### src/rtl/cordic_ci_master.sv
// Initiator side of the CORDIC custom-instruction handshake: angle FIFO, issue FSM and
// ready/valid result register. Optional watchdog abort enabled by `define CORDIC_CI_TIMEOUT_EN.
module cordic_ci_master #(
   parameter int unsigned FIFO_DEPTH = 4,
   parameter int unsigned TIMEOUT    = 64
) (
   input  logic        clk,
   input  logic        rst,
   input  logic        in_valid,
   output logic        in_ready,
   input  logic [31:0] in_angle,
   output logic        out_valid,
   input  logic        out_ready,
   output logic [31:0] out_result,
   output logic        out_err,
   output logic        ci_reset,
   output logic        ci_clk_en,
   output logic        ci_start,
   output logic [31:0] ci_dataa,
   input  logic [31:0] ci_result,
   input  logic        ci_done,
   output logic        busy
);

   localparam int unsigned AW = $clog2(FIFO_DEPTH);

   if (FIFO_DEPTH < 2 || (FIFO_DEPTH & (FIFO_DEPTH - 1)) != 0 || TIMEOUT < 1) begin : g_param_check
      $error("cordic_ci_master: FIFO_DEPTH must be a power of two >= 2 and TIMEOUT >= 1");
   end

   typedef enum logic [1:0] {
      S_IDLE  = 2'd0,
      S_ISSUE = 2'd1,
      S_WAIT  = 2'd2
`ifdef CORDIC_CI_TIMEOUT_EN
      ,
      S_ABORT = 2'd3
`endif
   } state_e;

   state_e        state_q, state_d;
   logic [31:0]   mem_q [FIFO_DEPTH];
   logic [AW-1:0] wr_ptr_q, rd_ptr_q;
   logic [AW:0]   count_q;
   logic          push, pop;
   logic          load_dataa, capture, abort_cap;
   logic          ci_reset_q;
   logic [31:0]   ci_dataa_q;
   logic          out_valid_q, out_err_q;
   logic [31:0]   out_result_q;

   assign in_ready = (count_q != (AW + 1)'(FIFO_DEPTH));
   assign push     = in_valid && in_ready;
   assign pop      = (state_q == S_ISSUE);

   // NOTE: the angle storage has no reset; only pointers and count define which entries are live.
   always_ff @(posedge clk) begin
      if (push) mem_q[wr_ptr_q] <= in_angle;
   end

   // NOTE: sequential state uses non-blocking assignments so every register samples pre-edge values.
   always_ff @(posedge clk or negedge rst) begin
      if (!rst) begin
         wr_ptr_q <= '0;
         rd_ptr_q <= '0;
         count_q  <= '0;
      end else begin
         if (push) wr_ptr_q <= wr_ptr_q + 1'b1;
         if (pop)  rd_ptr_q <= rd_ptr_q + 1'b1;
         case ({push, pop})
            2'b10:   count_q <= count_q + 1'b1;
            2'b01:   count_q <= count_q - 1'b1;
            default: count_q <= count_q;
         endcase
      end
   end

`ifdef CORDIC_CI_TIMEOUT_EN
   localparam int unsigned TW = $clog2(TIMEOUT + 1);
   logic [TW-1:0] to_cnt_q;

   always_ff @(posedge clk or negedge rst) begin
      if (!rst)                     to_cnt_q <= '0;
      else if (state_q == S_ISSUE)  to_cnt_q <= '0;
      else if (state_q == S_WAIT)   to_cnt_q <= to_cnt_q + 1'b1;
   end
`endif

   // NOTE: every combinational output gets a default first so no latch is inferred.
   always_comb begin
      state_d    = state_q;
      load_dataa = 1'b0;
      capture    = 1'b0;
      abort_cap  = 1'b0;
      case (state_q)
         S_IDLE: begin
            // Holding off while ci_reset is still high keeps the release edge free of issues.
            if (count_q != '0 && (!out_valid_q || out_ready) && !ci_reset_q) begin
               state_d    = S_ISSUE;
               load_dataa = 1'b1;
            end
         end
         S_ISSUE: state_d = S_WAIT;
         S_WAIT: begin
            if (ci_done) begin
               capture = 1'b1;
               state_d = S_IDLE;
            end
`ifdef CORDIC_CI_TIMEOUT_EN
            else if (to_cnt_q == TW'(TIMEOUT - 1)) begin
               state_d = S_ABORT;
            end
`endif
         end
`ifdef CORDIC_CI_TIMEOUT_EN
         S_ABORT: begin
            abort_cap = 1'b1;
            state_d   = S_IDLE;
         end
`endif
         default: state_d = S_IDLE;
      endcase
   end

   always_ff @(posedge clk or negedge rst) begin
      if (!rst) begin
         state_q      <= S_IDLE;
         ci_reset_q   <= 1'b1;
         ci_dataa_q   <= '0;
         out_valid_q  <= 1'b0;
         out_result_q <= '0;
         out_err_q    <= 1'b0;
      end else begin
         state_q    <= state_d;
         ci_reset_q <= 1'b0;
         // Loaded on entry to ISSUE so the angle is on the bus alongside ci_start.
         if (load_dataa) ci_dataa_q <= mem_q[rd_ptr_q];
         if (capture) begin
            out_result_q <= ci_result;
            out_valid_q  <= 1'b1;
            out_err_q    <= 1'b0;
         end else if (abort_cap) begin
            out_result_q <= 32'h7FC0_0000;
            out_valid_q  <= 1'b1;
            out_err_q    <= 1'b1;
         end else if (out_valid_q && out_ready) begin
            out_valid_q  <= 1'b0;
         end
      end
   end

   assign ci_start   = (state_q == S_ISSUE);
   assign ci_clk_en  = (state_q == S_ISSUE) || (state_q == S_WAIT);
   assign ci_dataa   = ci_dataa_q;
   assign out_valid  = out_valid_q;
   assign out_result = out_result_q;
`ifdef CORDIC_CI_TIMEOUT_EN
   assign ci_reset   = ci_reset_q || (state_q == S_ABORT);
   assign out_err    = out_err_q;
`else
   assign ci_reset   = ci_reset_q;
   assign out_err    = 1'b0;
`endif
   assign busy       = (state_q != S_IDLE) || (count_q != '0) || out_valid_q;

endmodule

### config.mk
export PLATFORM = asap7
export DESIGN_NAME = cordic_ci_master
export DESIGN_NICKNAME = d
export VERILOG_FILES = /design/src/rtl/cordic_ci_master.sv
export SDC_FILE = /design/constraint.sdc
export NUM_CORES = 1
export LEC_CHECK = 0
export BUFFER_PORTS_ARGS = -buffer_cell BUFx2_ASAP7_75t_R
export CELL_PAD_IN_SITES_DETAIL_PLACEMENT = 1
export CELL_PAD_IN_SITES_GLOBAL_PLACEMENT = 2
export CORE_UTILIZATION = 38
export CORNER = TC
export CTS_CLUSTER_SIZE = 24
export DETAILED_ROUTE_END_ITERATION = 8
export GPL_TIMING_DRIVEN = 0
export PLACE_DENSITY = 0.91
export SLEW_MARGIN = 0
export SYNTH_ARGS = -nofsm -noshare
export SYNTH_HDL_FRONTEND = slang
export SYNTH_SLANG_ARGS = --single-unit
### constraint.sdc
# times in ps, capacitances in fF
create_clock -name clk -period 340 [get_ports clk]
set_input_delay 68 -clock clk [delete_from_list [all_inputs] [get_ports clk]]
set_output_delay 68 -clock clk [all_outputs]
set_load 5 [all_outputs]
### asap7_excerpts/config.mk
# Excerpt of asap7/config.mk
# A value set with ?= is a default, which the design's own settings replace.
export DONT_USE_CELLS          = *x1p*_ASAP7* *xp*_ASAP7*
export DONT_USE_CELLS          += SDF* ICG*
export IO_PLACER_H             ?= M4
export IO_PLACER_V             ?= M5
export MIN_ROUTING_LAYER       ?= M2
export MIN_CLK_ROUTING_LAYER   ?= M4
export MAX_ROUTING_LAYER       ?= M7
### asap7_excerpts/tech.lef
# Excerpt of asap7/lef/asap7_tech_1x_201209.lef
LAYER M2
  TYPE ROUTING ;
  DIRECTION HORIZONTAL ;
  WIDTH 0.018 ;
  PITCH 0.045 0.036 ;
END M2
LAYER M3
  TYPE ROUTING ;
  DIRECTION VERTICAL ;
  PITCH 0.036 ;
  WIDTH 0.018 ;
END M3
LAYER M4
  TYPE ROUTING ;
  DIRECTION HORIZONTAL ;
  PITCH 0.048 ;
  WIDTH 0.024 ;
END M4
LAYER M5
  TYPE ROUTING ;
  DIRECTION VERTICAL ;
  PITCH 0.048 ;
  WIDTH 0.024 ;
END M5
LAYER M6
  TYPE ROUTING ;
  DIRECTION HORIZONTAL ;
  PITCH 0.064 ;
  WIDTH 0.032 ;
END M6
LAYER M7
  TYPE ROUTING ;
  DIRECTION VERTICAL ;
  PITCH 0.064 ;
  WIDTH 0.032 ;
  TYPE ROUTING ;
  DIRECTION VERTICAL ;
END M7
# Excerpt of asap7/lef/asap7sc7p5t_28_R_1x_220121a.lef
SITE asap7sc7p5t
  CLASS CORE ;
  SIZE 0.054 BY 0.270 ;
END asap7sc7p5t
### asap7_excerpts/setRC.tcl
# Excerpt of asap7/setRC.tcl
# Resistance in kohm and capacitance in fF, per um of wire. Final timing uses extracted values instead.
set_layer_rc -layer M2 -resistance 4.62311E-02 -capacitance 1.84542E-01
set_layer_rc -layer M3 -resistance 3.63251E-02 -capacitance 1.53955E-01
set_layer_rc -layer M4 -resistance 2.03083E-02 -capacitance 1.89434E-01
set_layer_rc -layer M5 -resistance 1.93005E-02 -capacitance 1.71593E-01
set_layer_rc -layer M6 -resistance 1.18619E-02 -capacitance 1.76146E-01
set_layer_rc -layer M7 -resistance 1.25311E-02 -capacitance 1.47030E-01
set_wire_rc -signal -resistance 3.23151E-02 -capacitance 1.73323E-01
set_wire_rc -clock -resistance 5.13971E-02 -capacitance 1.44549E-01
### asap7_excerpts/cells.lib
/* Excerpt of the cell library that the flow read, with its values unchanged. Cells: for some kinds
   of gate, the type with the most total area after synthesis (run 1). It also covers part of the
   worst setup path after synthesis (run 1). Delay tables are given for some arcs of that path, cut
   to the rows and columns near its slews and loads. Further tables are examples, with their first
   few index points only. All files have the units and conditions of the first. Everything else is
   left out. */
/* asap7/lib/NLDM/asap7sc7p5t_AO_RVT_TT_nldm_211120.lib.gz */
library (asap7sc7p5t_AO_RVT_TT_nldm_211120) {
  delay_model : table_lookup;
  capacitive_load_unit (1,ff);
  leakage_power_unit : "1pW";
  time_unit : "1ps";
  voltage_unit : "1V";
  nom_temperature : 25;
  nom_voltage : 0.7;
  operating_conditions (PVT_0P7V_25C) {
    process : 1;
    temperature : 25;
    voltage : 0.7;
  }
  lu_table_template (delay_template_7x7_x1) {
    variable_1 : input_net_transition;
    variable_2 : total_output_net_capacitance;
  }
  power_lut_template (power_template_7x7_x1) {
    variable_1 : input_transition_time;
    variable_2 : total_output_net_capacitance;
  }
  cell (AO21x1_ASAP7_75t_R) {
    area : 0.08748;
    leakage_power () {
      value : 121.333;
    }
    pin (Y) {
      direction : output;
      function : "(A1 * A2) + (B)";
      timing () {
        related_pin : "A2";
        timing_sense : positive_unate;
        timing_type : combinational;
        cell_rise (delay_template_7x7_x1) {
          index_1 ("20, 40, 80");
          index_2 ("0.72, 1.44");
          values ( \
            "21.2231, 24.5057", \
            "25.2341, 28.6033", \
            "30.7877, 34.2057" \
          );
        }
      }
      internal_power () {
        related_pin : "B";
        when : "(!A1 * !A2)";
        rise_power (power_template_7x7_x1) {
          index_1 ("5, 10");
          index_2 ("0.72, 1.44, 2.88");
          values ( \
            "0.101072, 0.105126, 0.108445", \
            "0.096912, 0.100737, 0.104178" \
          );
        }
      }
    }
    pin (A1) {
      direction : input;
      capacitance : 0.556025;
      rise_capacitance : 0.556025;
      fall_capacitance : 0.547479;
    }
    pin (A2) {
      direction : input;
      capacitance : 0.57002;
      rise_capacitance : 0.57002;
      fall_capacitance : 0.56961;
    }
    pin (B) {
      direction : input;
      capacitance : 0.570737;
      rise_capacitance : 0.56451;
      fall_capacitance : 0.570737;
    }
  }
}
/* asap7/lib/NLDM/asap7sc7p5t_INVBUF_RVT_TT_nldm_220122.lib.gz */
library (asap7sc7p5t_INVBUF_RVT_TT_nldm_211120) {
  lu_table_template (delay_template_7x7_x1) {
    variable_1 : input_net_transition;
    variable_2 : total_output_net_capacitance;
  }
  cell (BUFx2_ASAP7_75t_R) {
    area : 0.0729;
    pin (Y) {
      direction : output;
      function : "A";
      timing () {
        related_pin : "A";
        timing_sense : positive_unate;
        timing_type : combinational;
        cell_rise (delay_template_7x7_x1) {
          index_1 ("5, 10, 20");
          index_2 ("1.44, 2.88, 5.76, 11.52");
          values ( \
            "17.1391, 20.4947, 26.5415, 38.1179", \
            "18.9382, 22.2233, 28.3809, 39.8884", \
            "22.2077, 25.515, 31.5351, 43.0399" \
          );
        }
      }
    }
    pin (A) {
      direction : input;
      capacitance : 0.534279;
      rise_capacitance : 0.534279;
      fall_capacitance : 0.53423;
    }
  }
  cell (BUFx3_ASAP7_75t_R) {
    area : 0.08748;
    pin (Y) {
      direction : output;
      function : "A";
      timing () {
        related_pin : "A";
        timing_sense : positive_unate;
        timing_type : combinational;
        cell_rise (delay_template_7x7_x1) {
          index_1 ("5, 10, 20, 40");
          index_2 ("2.88, 5.76");
          values ( \
            "17.743, 21.9643", \
            "19.5031, 23.7218", \
            "22.7706, 26.961", \
            "28.069, 32.3295" \
          );
        }
      }
    }
    pin (A) {
      direction : input;
      capacitance : 0.62959;
      rise_capacitance : 0.62959;
      fall_capacitance : 0.629566;
    }
  }
  cell (INVx1_ASAP7_75t_R) {
    area : 0.04374;
    leakage_power () {
      value : 51.1588;
    }
    pin (Y) {
      direction : output;
      function : "!A";
    }
    pin (A) {
      direction : input;
      capacitance : 0.619928;
      rise_capacitance : 0.619928;
      fall_capacitance : 0.619647;
    }
  }
}
/* asap7/lib/NLDM/asap7sc7p5t_OA_RVT_TT_nldm_211120.lib.gz */
library (asap7sc7p5t_OA_RVT_TT_nldm_211120) {
  lu_table_template (delay_template_7x7_x1) {
    variable_1 : input_net_transition;
    variable_2 : total_output_net_capacitance;
  }
  cell (OA211x2_ASAP7_75t_R) {
    area : 0.11664;
    leakage_power () {
      value : 158.446;
    }
    pin (Y) {
      direction : output;
      function : "(A1 * B * C) + (A2 * B * C)";
      timing () {
        related_pin : "A2";
        timing_sense : positive_unate;
        timing_type : combinational;
        cell_rise (delay_template_7x7_x1) {
          index_1 ("20, 40, 80");
          index_2 ("1.44, 2.88");
          values ( \
            "29.9906, 34.1595", \
            "35.6082, 39.7212", \
            "43.3734, 47.622" \
          );
        }
      }
    }
    pin (A1) {
      direction : input;
      capacitance : 0.488092;
      rise_capacitance : 0.483123;
      fall_capacitance : 0.488092;
    }
    pin (A2) {
      direction : input;
      capacitance : 0.516908;
      rise_capacitance : 0.516651;
      fall_capacitance : 0.516908;
    }
    pin (B) {
      direction : input;
      capacitance : 0.393812;
      rise_capacitance : 0.393812;
      fall_capacitance : 0.387549;
    }
    pin (C) {
      direction : input;
      capacitance : 0.404454;
      rise_capacitance : 0.404454;
      fall_capacitance : 0.395856;
    }
  }
}
/* asap7/lib/NLDM/asap7sc7p5t_SEQ_RVT_TT_nldm_220123.lib */
library (asap7sc7p5t_SEQ_RVT_TT_nldm_220123) {
  lu_table_template (delay_template_7x7) {
    variable_1 : input_net_transition;
    variable_2 : total_output_net_capacitance;
  }
  power_lut_template (passive_power_template_7x1) {
    variable_1 : input_transition_time;
  }
  cell (DFFASRHQNx1_ASAP7_75t_R) {
    area : 0.37908;
    pin (QN) {
      direction : output;
      function : "IQN";
      timing () {
        related_pin : "CLK";
        timing_sense : non_unate;
        timing_type : rising_edge;
        cell_fall (delay_template_7x7) {
          index_1 ("5, 10, 20");
          index_2 ("2.88, 5.76, 11.52");
          values ( \
            "67.2161, 80.6453, 102.26", \
            "68.9454, 82.3745, 103.994", \
            "72.3062, 85.7377, 107.359" \
          );
        }
      }
    }
    pin (CLK) {
      direction : input;
      capacitance : 0.462899;
      rise_capacitance : 0.462899;
      fall_capacitance : 0.461096;
    }
    pin (D) {
      direction : input;
      capacitance : 0.561679;
      rise_capacitance : 0.561679;
      fall_capacitance : 0.558755;
    }
    pin (RESETN) {
      direction : input;
      capacitance : 0.73979;
      rise_capacitance : 0.73979;
      fall_capacitance : 0.737324;
    }
    pin (SETN) {
      direction : input;
      capacitance : 1.07945;
      rise_capacitance : 1.07724;
      fall_capacitance : 1.07945;
    }
    ff (IQN,IQNN) {
      clear : "!SETN";
      clocked_on : "CLK";
      next_state : "!D";
      preset : "!RESETN";
    }
  }
  cell (DFFHQNx1_ASAP7_75t_R) {
    area : 0.2916;
    leakage_power () {
      value : 229.737;
    }
    pin (QN) {
      direction : output;
      function : "IQN";
    }
    pin (CLK) {
      direction : input;
      capacitance : 0.474736;
      rise_capacitance : 0.474467;
      fall_capacitance : 0.474736;
      internal_power () {
        when : "(!D * !QN)";
        fall_power (passive_power_template_7x1) {
          index_1 ("5, 10");
          values ( \
            "0.573837, 0.570405" \
          );
        }
      }
    }
    pin (D) {
      direction : input;
      capacitance : 0.558822;
      rise_capacitance : 0.558822;
      fall_capacitance : 0.555706;
    }
    ff (IQN,IQNN) {
      clocked_on : "CLK";
      next_state : "!D";
    }
  }
}
/* asap7/lib/NLDM/asap7sc7p5t_SIMPLE_RVT_TT_nldm_211120.lib.gz */
library (asap7sc7p5t_SIMPLE_RVT_TT_nldm_211120) {
  lu_table_template (delay_template_7x7_x1) {
    variable_1 : input_net_transition;
    variable_2 : total_output_net_capacitance;
  }
  cell (AND2x2_ASAP7_75t_R) {
    area : 0.08748;
    pin (Y) {
      direction : output;
      function : "(A * B)";
      timing () {
        related_pin : "B";
        timing_sense : positive_unate;
        timing_type : combinational;
        cell_rise (delay_template_7x7_x1) {
          index_1 ("10, 20, 40");
          index_2 ("1.44, 2.88");
          values ( \
            "21.042, 24.6474", \
            "24.0901, 27.6689", \
            "29.1856, 32.8519" \
          );
        }
      }
    }
    pin (A) {
      direction : input;
      capacitance : 0.483326;
      rise_capacitance : 0.483326;
      fall_capacitance : 0.470103;
    }
    pin (B) {
      direction : input;
      capacitance : 0.526322;
      rise_capacitance : 0.526025;
      fall_capacitance : 0.526322;
    }
  }
  cell (NAND2x1_ASAP7_75t_R) {
    area : 0.08748;
    pin (Y) {
      direction : output;
      function : "(!A) + (!B)";
      timing () {
        related_pin : "A";
        timing_sense : negative_unate;
        timing_type : combinational;
        cell_rise (delay_template_7x7_x1) {
          index_1 ("40, 80, 160");
          index_2 ("2.88, 5.76");
          values ( \
            "32.1452, 43.7216", \
            "43.9521, 58.3469", \
            "60.5689, 80.4883" \
          );
        }
      }
    }
    pin (A) {
      direction : input;
      capacitance : 0.990183;
      rise_capacitance : 0.990183;
      fall_capacitance : 0.953971;
    }
    pin (B) {
      direction : input;
      capacitance : 0.990331;
      rise_capacitance : 0.988843;
      fall_capacitance : 0.990331;
    }
  }
}
# Word level (Yosys, flattened, before mapping)
# Memories as Yosys holds them, arrays and structs flattened. A register that Yosys moved wholly into a read port is not among the register bits.
# Index checks and enable logic that the tools add are counted.
[op_classes] n_addsub=4 n_eq_ne=7 n_mux=13 reduce_logical=17
[ops] operator="$mux 32" n=1
[ops] operator="$mux 1" n=8
[ops] operator="$pmux 2 s3" n=1
[ops] operator="$pmux 3 s2" n=1
[ops] operator="$reduce_bool 2->1" n=3
[ops] operator="$add 2x1->2 const B" n=2
[ops] operator="$eq 2x1->1 const B" n=2
[ops] operator="$eq 2x2->1 const B" n=2
[ops] operator="$logic_and 1x1->1" n=4
[ops] operator="$logic_or 1x1->1" n=4
[ops] operator="$mux 2" n=2
[ops] operator="$ne 2x2->1 const B" n=2
[ops] operator="$add 3x1->3 const B" n=1
[ops] operator="$logic_not 1->1" n=3
[ops] operator="$ne 3x3->1 const B" n=1
[ops] operator="$reduce_bool 3->1" n=1
[ops] operator="$sub 3x1->3 const B" n=1
[ops] operator="$logic_not 2->1" n=1
[ops] operator="$reduce_and 2->1" n=1
[word_totals] register_bits=43 ramBits=128 input_bits=69 out_inout_bits=71 elab_cells=49 mem_count=1
[mem_list] name="mem_q" depth=4 word_bits=32 read_ports=1 rd_clocked_by_memory_dff=1 write_ports=1 line_no="42" rtl="logic [31:0] mem_q [FIFO_DEPTH];"

# Depth between registers and ports, before layout
# Gate-level depths: netlist (run 1).
[logic_depth] ltp_word=6 depth_mapped=7

# Worst setup path after synthesis (run 1)
# Ideal clock, no wire load.
[synth_timing] kind="register to register" start="register count_q[0]" end="memory mem_q[1][10]" arrival_ps=245.9 path_slack_ps=74.1 stages_incl_launch_ff=7 path_buffers=2 synth_period_minus_slack_ps=265.9 cell_sequence="DFFASRHQNx1 > NAND2x1 > OA211x2 > BUFx3 > AND2x2 > BUFx2 > AO21x1"
[synth_between] elab_chain_len=4
[synth_lines] item="start, declared" line_no="44" rtl="logic [AW:0] count_q;"
[synth_lines] item="start signal, assigned" line_no="71" rtl="2'b10: count_q <= count_q + 1'b1;"
[synth_lines] item="start signal, assigned" line_no="72" rtl="2'b01: count_q <= count_q - 1'b1;"
[synth_lines] item="start signal, assigned" line_no="73" rtl="default: count_q <= count_q;"
[synth_lines] item="$ne 3x3->1" line_no="52" rtl="assign in_ready = (count_q != (AW + 1)'(FIFO_DEPTH));"
[synth_lines] item="$logic_and 1x1->1" line_no="53" rtl="assign push = in_valid && in_ready;"
[synth_lines] item="$mux 1" line_no="58" rtl="if (push) mem_q[wr_ptr_q] <= in_angle;"
[synth_lines] item="$mux 1 (not written as such)" line_no="58"
[synth_lines] item="end, declared" line_no="42"
# Every way passes these cells.

# Worst setup path after layout (run 1)
[layout_timing] start="register count_q[0]" end="output port busy"
[layout_between] elab_chain_len=3
[layout_lines] item="$reduce_bool 3->1" line_no="164" rtl="assign busy = (state_q != S_IDLE) || (count_q != '0) || out_valid_q;"
[layout_lines] item="$logic_or 1x1->1 (2 in series)" line_no="164"
[layout_lines] item="end, declared" line_no="22" rtl="output logic busy"
# Every way passes these cells.

# Cells and area after synthesis (run 1), for the excerpt's cell types
[synth_cell_usage] cell="DFFHQNx1" n=128 area_um2=37.325
[synth_cell_usage] cell="DFFASRHQNx1" n=75 area_um2=28.431
[synth_cell_usage] cell="AO21x1" n=158 area_um2=13.822
[synth_cell_usage] cell="OA211x2" n=70 area_um2=8.165
[synth_cell_usage] cell="INVx1" n=173 area_um2=7.567
[synth_cell_usage] cell="NAND2x1" n=70 area_um2=6.124
[synth_cell_usage] cell="BUFx2" n=52 area_um2=3.791
[synth_cell_usage] cell="AND2x2" n=33 area_um2=2.887
[synth_cell_usage] cell="BUFx3" n=12 area_um2=1.050
[synth_cell_usage] cell="types not in the excerpt (16)" n=232 area_um2=22.614
[synth_cell_usage] cell="total" n=1003 area_um2=131.774

# Slew, load and delay along the worst setup path after synthesis (run 1)
# Ideal clock, no wire load.
[synth_launch] kind="register to register" launch_clock_arrival_ps=0.0
[synth_path_arcs] cell="DFFASRHQNx1" arc="CLK -> QN" edge_in_out="rise -> fall" in_slew_ps=0.0 load_cap_fF=4.56 arc_delay_ps=73.3
[synth_path_arcs] cell="NAND2x1" arc="A -> Y" edge_in_out="fall -> rise" in_slew_ps=48.8 load_cap_fF=3.17 arc_delay_ps=36.0
[synth_path_arcs] cell="OA211x2" arc="A2 -> Y" edge_in_out="rise -> rise" in_slew_ps=42.0 load_cap_fF=0.63 arc_delay_ps=33.7
[synth_path_arcs] cell="BUFx3" arc="A -> Y" edge_in_out="rise -> rise" in_slew_ps=11.3 load_cap_fF=5.02 arc_delay_ps=23.1
[synth_path_arcs] cell="AND2x2" arc="B -> Y" edge_in_out="rise -> rise" in_slew_ps=18.9 load_cap_fF=2.74 arc_delay_ps=27.0
[synth_path_arcs] cell="BUFx2" arc="A -> Y" edge_in_out="rise -> rise" in_slew_ps=17.5 load_cap_fF=5.70 arc_delay_ps=30.6
[synth_path_arcs] cell="AO21x1" arc="A2 -> Y" edge_in_out="rise -> rise" in_slew_ps=28.7 load_cap_fF=0.56 arc_delay_ps=22.2
[synth_path_end] arrival_ps=245.9 required_ps=320.0 path_slack_ps=74.1

==> flow_metrics.tcl, run 1 <==
set metrics [dict create \
    finalWirelength_um 3120 \
    place_hpwl_um 2190 \
    layout-drive-gt1-share_pct 34.7 \
    clock.fmax_ghz 2.97 \
    route.m3.wl_um 1450 \
    ys_types 25 \
    wl_m4_um 278 \
    antenna_cells 0 \
    grt_overflow 0 \
    postSynth.asyncResetShare_pct 36.9 \
    fin_cells 1445 \
    finalCoreUtilization_pct 46.8 \
    layout_commonest_cell "BUFx2" \
    holdWs_ps 6.66 \
    firstDrtPassIters 4 \
    synth_seq_cells 203 \
    clock-sinks 203 \
    area_delta_synth_final_pct 21.0 \
    cp-end-kind "primary output" \
    synth_area_leader_cell "DFFHQNx1" \
    clock_path_buffers 3 \
    hold_violations 0 \
    h-tree-depth 1 \
    routed.top_layer "M5" \
    synth_ff_type "DFFHQNx1" \
    status "completed" \
    dr_total_vias 9581 \
    critPathMaxFanout 4 \
    fin_crit_sh_pct 99.1 \
    route.detailed.drc 0 \
    p_leak_nw 121 \
    setup_viol 0 \
    combinationalPowerShare_pct 47.9 \
    ant_nets 0 \
    timing.slew.headroom_pct 58.1 \
    clk_latency_ps 98 \
    root_buffer "BUFx4" \
    startpoint_type "flop" \
    crit_arrival_ps 269 \
    row_count 68 \
    yosysWarningCount 1 \
    synth_cells 1003 \
    dieWidth_um 20.6 \
    critical_path_class "flop to primary output" \
    yosys.area.top_type_share_pct 28.3 \
    cts_made_buffers 26 \
    swShare_pct 37.0 \
    power_frac_seq_pct 37.6 \
    powerDensity_nw_per_um2 25500 \
    syn_area_per_cell_um2 0.131 \
    dp.cells 1353 \
    yosysSeqAreaShare_pct 49.9 \
    intPower_w 0.00256 \
    io_buffers 138 \
    first_global_vias 9129 \
    p_clk_share_pct 14.5 \
    synth_area_um2 132 \
    viasPerCell 6.63 \
    wl_per_cell_um 2.16 \
    coreArea_um2 341 \
    ios 140 \
    synthTopCellsByArea "DFFHQNx1 28%, DFFASRHQNx1 22%, AO21x1 10%" \
    final_area_um2 159 \
    final_nets 1358 \
    wl_m2_um 1310 \
    max_cap_viol_count 0 \
    grt_max_degree 39 \
    dpl_cell_area_um2 150 \
    gp_congestion 0.563 \
    fin_crit_ps 337 \
    layout_common_cells "241 x BUFx2, 172 x INVx1, 158 x AO21x1" \
    start_util_pct 38.6 \
    drv_slew 0 \
    dieArea_um2 425 \
    min_path_type "primary input to flop" \
    grt_setup_unrepaired "yes" \
    cts_tree "built" \
    grt_pass1_wl_um 4820 \
    power_switching_w 0.00150 \
    drtIter0Drc 173 \
    worst_pin_slew_ps 134 \
    finClkSkew_ps 7.49 \
    grt_use_total_pct 8.75 \
    dieHeight_um 20.6 \
    clk_pin_slew_ps 15 \
    ir_drop_uv 5270 \
    crit_required_ps 272 \
]
[power groups by stage]
stage / clock [W] / sequential, W / combinational (W)
4_1_cts: 0.000596 / 0.00153 / 0.00195
5_1_grt: 0.000623 / 0.00155 / 0.00204
2_1_floorplan: 0 / 0.00153 / 0.00157
3_5_place_dp: 0 / 0.00156 / 0.00191
3_3_place_gp: 0 / 0.00155 / 0.00190
6_report: 0.000590 / 0.00153 / 0.00194
[final timing paths]
path	start	to	slack [ps]	cells past startpoint
max in group asynchronous	rst	ci_dataa[13]	217	4
min	ci_result[14]	out_result[14]	7	3
max reg2reg	count_q[0]	ci_dataa[17]	39	5
min in group asynchronous	rst	out_result[31]	16	3
max	count_q[0]	busy	3	4
min reg2reg	mem_q[1][2]	mem_q[1][2]	68	2
[cell usage after synthesis (3+ instances only)]
cell and instances:
INVx1 173, AO21x1 158, DFFHQNx1 128, DFFASRHQNx1 75, NAND2x1 70, OA211x2 70
NOR2x1 68, BUFx2 52, OR3x1 37, AND3x1 35, OA21x2 35, AND2x2 33
AOI21x1 32, BUFx3 12, XNOR2x2 6, BUFx6f 5, OR2x2 4, AND4x1 3
[through the flow]
stage          setup TNS [ps]  setup slack, ps  total power [W]
2_1_floorplan               0             74.1          0.00310
3_3_place_gp                0             40.0          0.00344
6_report                    0             3.06          0.00406
4_1_cts                     0           0.0817          0.00407
3_5_place_dp                0             38.4          0.00347
5_1_grt                 -17.6            -9.70          0.00421
[routing by layer]
| metal | up-vias | GRT usage, % |
|---|---|---|
| M7 | - | 0 |
| M1 | 3727 | - |
| M4 | 92 | 2.06 |
| M5 | 0 | 1.86 |
| M6 | 0 | 0 |
| M3 | 503 | 17.2 |
| M2 | 5259 | 21.6 |
[flip-flops by register name (all words and copies together) (netlist names), 2 cells and up]
signal and count:
rd_ptr_q 2, ci_dataa 32, state_q 2, count_q 3
mem_q 128, wr_ptr_q 2, out_result 32
[final cells by class]
| cell class | instances | area [um2] |
|---|---|---|
| Fill cell | 2354 | 182 |
| Sequential cell | 203 | 65.8 |
| Multi-Input combinational cell | 555 | 52.9 |
| Timing Repair Buffer | 183 | 13.8 |
| Inverter | 174 | 7.67 |
| Clock buffer | 46 | 6.30 |
| Buffer | 69 | 5.57 |
| Tap cell | 136 | 3.97 |
| Tie cell | 77 | 3.37 |
| Clock inverter | 2 | 0.117 |
[what timing repair did]
action,4_1_cts,5_1_grt
setup buffers,5,0
hold buffers,35,4
resized for setup,2,3
setup endpoints to repair,3,3
endpoints found under the hold margin,134,5
[kinds of logic (layout without fill, tap and decap cells)]
group	after synthesis	in the layout	synth area share, %
flops	203	203	49.9
buf+inv	243	474	10.0
simple gates	251	251	16.7
xor+xnor	7	7	0.852
other cells	2	77	0.0664
compound gates	297	297	22.4
[critical path, cell delays in order, from the launching register on]
cell         delay, ps
DFFASRHQNx1         72
AND3x4              35
AND4x1              31
INVx1                9
BUFx3               23
No activity file was read; power rests on OpenSTA's default activity.
==> run 2, diff against run 1 <==
Settings changed: ABC_AREA from default to 1, CORE_UTILIZATION 38 to 39, PLACE_DENSITY 0.91 to 0.92.
==> run 2 against run 1 <==
Against the previous run:
- hold slack got worse by 2.2 ps
- maximum frequency increased by 1.1%
- synthesized cell count down 2.3%
- combinational power is 14% higher
- clock skew increased by 0.12 ps
- register-to-register slack got worse by 16 ps
- clock-buffer cell count increased by 2
- power grew 8.3%
- sequential cell count did not move
- critical path depth stayed put
- sequential share of layout area down 1.3 points
- critical path type unchanged
- largest power group unchanged
==> flow_metrics.tcl, run 2 <==
set metrics [dict create \
    root_buffer "BUFx4" \
    cp_top_family "flip-flops" \
    busiest_layer "M2" \
    p_leak_nw 121 \
    top_register "mem_q" \
    timing.slew.headroom_pct 55.4 \
    h-tree-depth 1 \
    cpPeakStageDelay_ps 69 \
    layout-drive-gt1-share_pct 31.8 \
    grt_use_total_pct 8.85 \
    synthTopCellsByArea "DFFHQNx1 28%, DFFASRHQNx1 21%, AO21x1 14%" \
    critPathSlowestCell "DFFASRHQNx1" \
    row_count 68 \
    combinationalPowerShare_pct 50.4 \
    dp_worst_setup_slack_ps 24.0 \
    cp_cell_sequence "BUFx3, NAND2x2, OR4x1, BUFx3" \
    synth_area_um2 136 \
    area_delta_synth_final_pct 21.5 \
    syn_area_per_cell_um2 0.138 \
    min_path_type "primary input to flop" \
    dieArea_um2 426 \
    fin_crit_sh_pct 98.0 \
    wl_per_cell_um 2.21 \
    critPathMaxFanout 2 \
    yosysMostFrequentCell "AO21x1" \
    clk_latency_ps 97 \
    route.detailed.drc 0 \
    route.m3.wl_um 1510 \
    crit_arrival_ps 265 \
    dieWidth_um 20.6 \
    crit_top_cell "BUFx3" \
    fin_crit_ps 333 \
    ys_types 23 \
    status "completed" \
    synthTopCellsByCount "216 x AO21x1, 129 x OAI21x1, 128 x DFFHQNx1, 123 x INVx1, 81 x NOR2x1" \
    cts_tree "built" \
    p_clk_share_pct 15.1 \
    layout_common_cells "236 x BUFx2, 216 x AO21x1, 129 x OAI21x1" \
    drv_slew 0 \
    grt_max_degree 40 \
    max_cap_viol_count 0 \
    critical_path_class "flop to primary output" \
    grt_overflow 0 \
    fin_setup_tns_ps 0 \
    grt_util_m4_pct 1.91 \
    layout_commonest_cell "BUFx2" \
    clock_path_buffers 3 \
    yosys.area.top_type_share_pct 27.5 \
    finClkSkew_ps 7.61 \
    cp_num_buf_inv 2 \
    grt_setup_unrepaired "yes" \
    finalPower_w 0.00440 \
    worst_slack_ps 6.76 \
    setup_viol 0 \
    swShare_pct 38.4 \
    yosysWarningCount 1 \
    clk_pin_slew_ps 16 \
    cp-end-kind "primary output" \
    startpoint_type "flop" \
    power_switching_w 0.00169 \
    coreArea_um2 341 \
    synth_cells 980 \
    fillCellCount 2230 \
    clock-sinks 203 \
    cts_made_buffers 26 \
    dieHeight_um 20.6 \
    final_nets 1342 \
    start_util_pct 39.7 \
    io_buffers 138 \
    ir_drop_uv 6300 \
    postSynth.asyncResetShare_pct 36.9 \
    first_global_vias 9299 \
    worst_pin_slew_ps 143 \
    synth_ff_type "DFFHQNx1" \
    firstDrtPassIters 4 \
    antenna_cells 0 \
    intPower_w 0.00271 \
    largest_reg_flops 128 \
    clock.fmax_ghz 3.00 \
    use_m3_pct 17.9 \
    wl_m4_um 265 \
    viasPerCell 6.72 \
    power_frac_seq_pct 34.5 \
    finalCoreUtilization_pct 48.3 \
    ant_nets 0 \
    place_hpwl_um 2200 \
    drtIter0Drc 141 \
    powerDensity_nw_per_um2 26700 \
    finalWirelength_um 3160 \
    hold_violations 0 \
    synth_area_leader_cell "DFFHQNx1" \
    gp_congestion 0.558 \
    ios 140 \
    wl_m2_um 1300 \
    use_m2_pct 21.6 \
    yosysSeqAreaShare_pct 48.5 \
    grt_pass1_wl_um 4890 \
    crit_required_ps 272 \
    dr_total_vias 9610 \
    synth_seq_cells 203 \
]
run 2: cell count changes in the layout (fill, tap and decap cells not counted), moves of 19 or more:
cell	change
OA211x2	-70
AND2x2	+19
AND3x1	-34
NAND2x1	-50
OA22x2	+32
AO21x1	+58
OR3x1	-37
OAI21x1	+128
INVx1	-51
OA21x2	-35
run 2: cell families (layout without fill, tap and decap cells):
group                     count (synthesis)  in the layout  share of synthesized area (%)
AOI/OAI and AO/OA                       412            412                           31.6
xor gates and xnor gates                  7              7                          0.828
buffers and inverters                   195            433                           8.46
DFF                                     203            203                           48.5
other                                     2             77                         0.0645
and+or+nand+nor                         161            161                           10.6
run 2: worst paths after layout:
check                              from              to  slack, ps  depth (start not counted)
max reg2reg                  count_q[2]     mem_q[2][8]         23                          7
max in group asynchronous           rst    ci_dataa[14]        226                          4
min in group asynchronous           rst  out_result[27]         17                          3
max                          state_q[1]            busy          7                          4
min reg2reg                 mem_q[1][2]     mem_q[1][2]         62                          2
min                        in_angle[14]    mem_q[3][14]          4                          3
run 2: what timing repair did:
action | in CTS | in global routing
hold buffers | 35 | 7
endpoints found under the hold margin | 69 | 26
setup endpoints to repair | 2 | 3
setup buffers | 2 | 7
pin swaps | 1 | 2
resized for setup | 4 | 2
run 2: area by class of cell:
class / count / area, um2 / area share [%]
sequential: 203 / 65.8 / 39.9
multi-input combinational: 580 / 58.3 / 35.4
tap: 136 / 3.97 / 2.41
timing repair buffer: 190 / 14.4 / 8.74
inverter: 123 / 5.41 / 3.28
clock buffer: 48 / 7.39 / 4.49
tie: 77 / 3.37 / 2.04
buffer: 72 / 6.08 / 3.69
run 2: power groups by stage:
stage / clock network (W) / logic, W / registers [W]
2_1_floorplan: 0 / 0.00181 / 0.00152
3_3_place_gp: 0 / 0.00216 / 0.00154
3_5_place_dp: 0 / 0.00218 / 0.00154
4_1_cts: 0.000669 / 0.00220 / 0.00152
5_1_grt: 0.000693 / 0.00232 / 0.00154
6_report: 0.000663 / 0.00222 / 0.00152
run 2: tightest hold or removal path: stages:
cell and delay (ps):
BUFx2 15, INVx1 21, OAI21x1 12
run 2: stage by stage:
step | cell area [um2] | hold WS (ps) | cells
finish | 165 | 4.47 | 1429
floorplan | 139 | 41.3 | 1055
detailed placement | 153 | 62.4 | 1330
global route | 165 | 0.00849 | 1429
CTS | 164 | 0.357 | 1415
global placement | 153 | 61.9 | 1329
run 2: metal layers:
layer / vias to the layer above / share of wire (%)
M1: 3718 / -
M2: 5320 / 41
M3: 478 / 48
M4: 94 / 8.4
M5: 0 / 2.7
M6: 0 / 0
M7: - / 0
==> run 3, diff against run 2 <==
Clock period 340 ps to 327 ps, I/O delays scaled along.
==> run 3 against run 2 <==
Against the previous run:
- the run now ends with setup timing unresolved
- power rose by 4.1%
- utilization rose by 0.49 points
- critical path depth did not move
- final cell count rose by 1.6%
- sequential cell count did not move
- critical endpoint unchanged
- largest cell class unchanged
- wire length rose by 1.3%
- die area did not move
==> flow_metrics.tcl, run 3 (same netlist as run 2, synthesis figures left out) <==
set metrics [dict create \
    clock.fmax_ghz 3.01 \
    viasPerCell 6.69 \
    root_buffer "BUFx4" \
    power_frac_seq_pct 34.5 \
    r2r_end "mem_q[2][8]" \
    drtIter0Drc 131 \
    final_nets 1365 \
    first_global_vias 9359 \
    largest_reg_flops 128 \
    timing.rr.start "count_q[2]" \
    grt_setup_unrepaired "yes" \
    h-tree-depth 1 \
    violations "setup timing" \
    critPathSlowestCell "DFFASRHQNx1" \
    grt_pass1_wl_um 4910 \
    critPathMaxFanout 2 \
    fin_crit_ps 333 \
    combinationalPowerShare_pct 50.4 \
    io_buffers 138 \
    layout_common_cells "259 x BUFx2, 216 x AO21x1, 129 x OAI21x1" \
    min_path_cells 3 \
    area_delta_synth_final_pct 22.8 \
    clock_path_buffers 3 \
    power_switching_w 0.00176 \
    hold_start "in_angle[24]" \
    dpl_cell_area_um2 153 \
    setup_viol 2 \
    finClkSkew_ps 7.46 \
    clk_pin_slew_ps 15 \
    hold_end "mem_q[1][24]" \
    layout_commonest_cell "BUFx2" \
    grt_max_degree 40 \
    cp_cell_sequence "BUFx3, NAND2x2, OR4x1, BUFx3" \
    ir_drop_uv 6520 \
    powerDensity_nw_per_um2 27500 \
    timing.slew.headroom_pct 60.1 \
    critical_path_class "flop to primary output" \
    crit_top_cell "BUFx3" \
    worst_pin_slew_ps 128 \
    dr_total_vias 9716 \
    layout-drive-gt1-share_pct 33.0 \
    clk_latency_ps 98 \
    gp_congestion 0.558 \
    dieWidth_um 20.6 \
    coreArea_um2 341 \
    intPower_w 0.00282 \
    grt_overflow 0 \
    cp-end-kind "primary output" \
    crit_required_ps 262 \
    place_hpwl_um 2200 \
    row_count 68 \
    final_area_um2 166 \
    cpPeakStageDelay_ps 69 \
    holdWs_ps 2.31 \
    clock-sinks 203 \
    cp_top_family "flip-flops" \
    wl_per_cell_um 2.20 \
    ios 140 \
    worst_slack_ps -5.60 \
    crit_arrival_ps 267 \
    startpoint_type "flop" \
    antenna_cells 0 \
    ant_nets 0 \
    cp_num_buf_inv 2 \
    p_clk_share_pct 15.1 \
    drv_slew 0 \
    top_register "mem_q" \
    cts_made_buffers 26 \
    route.detailed.drc 0 \
    reg2reg_slack_ps 8 \
    cts_tree "built" \
    grt_use_total_pct 8.88 \
    dieArea_um2 426 \
    status "complete, but fails checks" \
    dieHeight_um 20.6 \
    reg2regPathDepth 7 \
    firstDrtPassIters 5 \
    finalWirelength_um 3200 \
    max_cap_viol_count 0 \
    fin_crit_sh_pct 102 \
    min_path_type "primary input to flop" \
    hold_violations 0 \
    p_leak_nw 122 \
    swShare_pct 38.4 \
    start_util_pct 39.7 \
]
==> run 3: changes by cell type in the layout (fill, tap and decap cells not counted), sizes merged <==
cell  previous run  this run
BUF            310       333
==> run 3: how the worst max path moves through the flow <==
stage | slack [ps] | endpoint | cells after the start | startpoint
3_3_place_gp | 14 | mem_q[2][28] | 7 | count_q[1]
4_1_cts | -10 | busy | 4 | state_q[1]
5_1_grt | -14 | busy | 4 | state_q[1]
2_1_floorplan | 53 | mem_q[2][27] | 7 | count_q[1]
6_report | -6 | busy | 4 | state_q[1]
3_5_place_dp | 11 | mem_q[2][27] | 7 | count_q[1]
==> run 3: cell type report <==
type / instances / area, um2
Buffer: 72 / 6.08
Clock buffer: 48 / 7.39
Fill cell: 2249 / 175
Inverter: 123 / 5.41
Multi-Input combinational cell: 580 / 58.3
Sequential cell: 203 / 65.8
Tap cell: 136 / 3.97
Tie cell: 77 / 3.37
Timing Repair Buffer: 213 / 16.1
==> run 3: per-stage QoR <==
stage | utilization (%) | setup TNS, ps | instances | total power [W] | setup WS (ps)
5_1_grt | 48.8 | -80.8 | 1452 | 0.00474 | -13.5
6_report | 48.8 | -8.30 | 1452 | 0.00458 | -5.60
3_5_place_dp | 44.9 | 0 | 1330 | 0.00387 | 11.0
3_3_place_gp | 44.8 | 0 | 1329 | 0.00384 | 14.2
2_1_floorplan | - | 0 | 1055 | 0.00346 | 53.2
4_1_cts | 48.2 | -14.7 | 1427 | 0.00458 | -10.2
==> run 3: metal layers <==
| metal | share of wire [%] | track usage [%] | wire length [um] | vias up |
|---|---|---|---|---|
| M7 | 0 | 0 | 0 | - |
| M6 | 0 | 0 | 0 | 0 |
| M5 | 2.6 | 1.72 | 84 | 0 |
| M4 | 7.7 | 1.89 | 248 | 95 |
| M3 | 48 | 18.0 | 1540 | 478 |
| M2 | 41 | 21.6 | 1330 | 5379 |
| M1 | - | - | - | 3764 |
==> run 3: what timing repair did <==
| action | CTS | global route |
|---|---|---|
| cloned | 0 | 0 |
| hold buffers | 44 | 22 |
| gates resized for setup | 6 | 1 |
| endpoints found under the hold margin | 94 | 43 |
| setup buffers | 5 | 3 |
| setup endpoints to repair | 4 | 3 |
| pin swaps | 2 | 2 |
==> run 3: worst min-delay path, stage by stage <==
cell     delay [ps]
BUFx2            15
INVx1            21
OAI21x1          12
==> run 3: power by group through the flow <==
stage	clock network (W)	registers, W	logic [W]
floorplan	0	0.00158	0.00188
global placement	0	0.00160	0.00224
detailed placement	0	0.00160	0.00226
CTS	0.000695	0.00158	0.00230
global route	0.000721	0.00160	0.00242
finish	0.000691	0.00158	0.00231
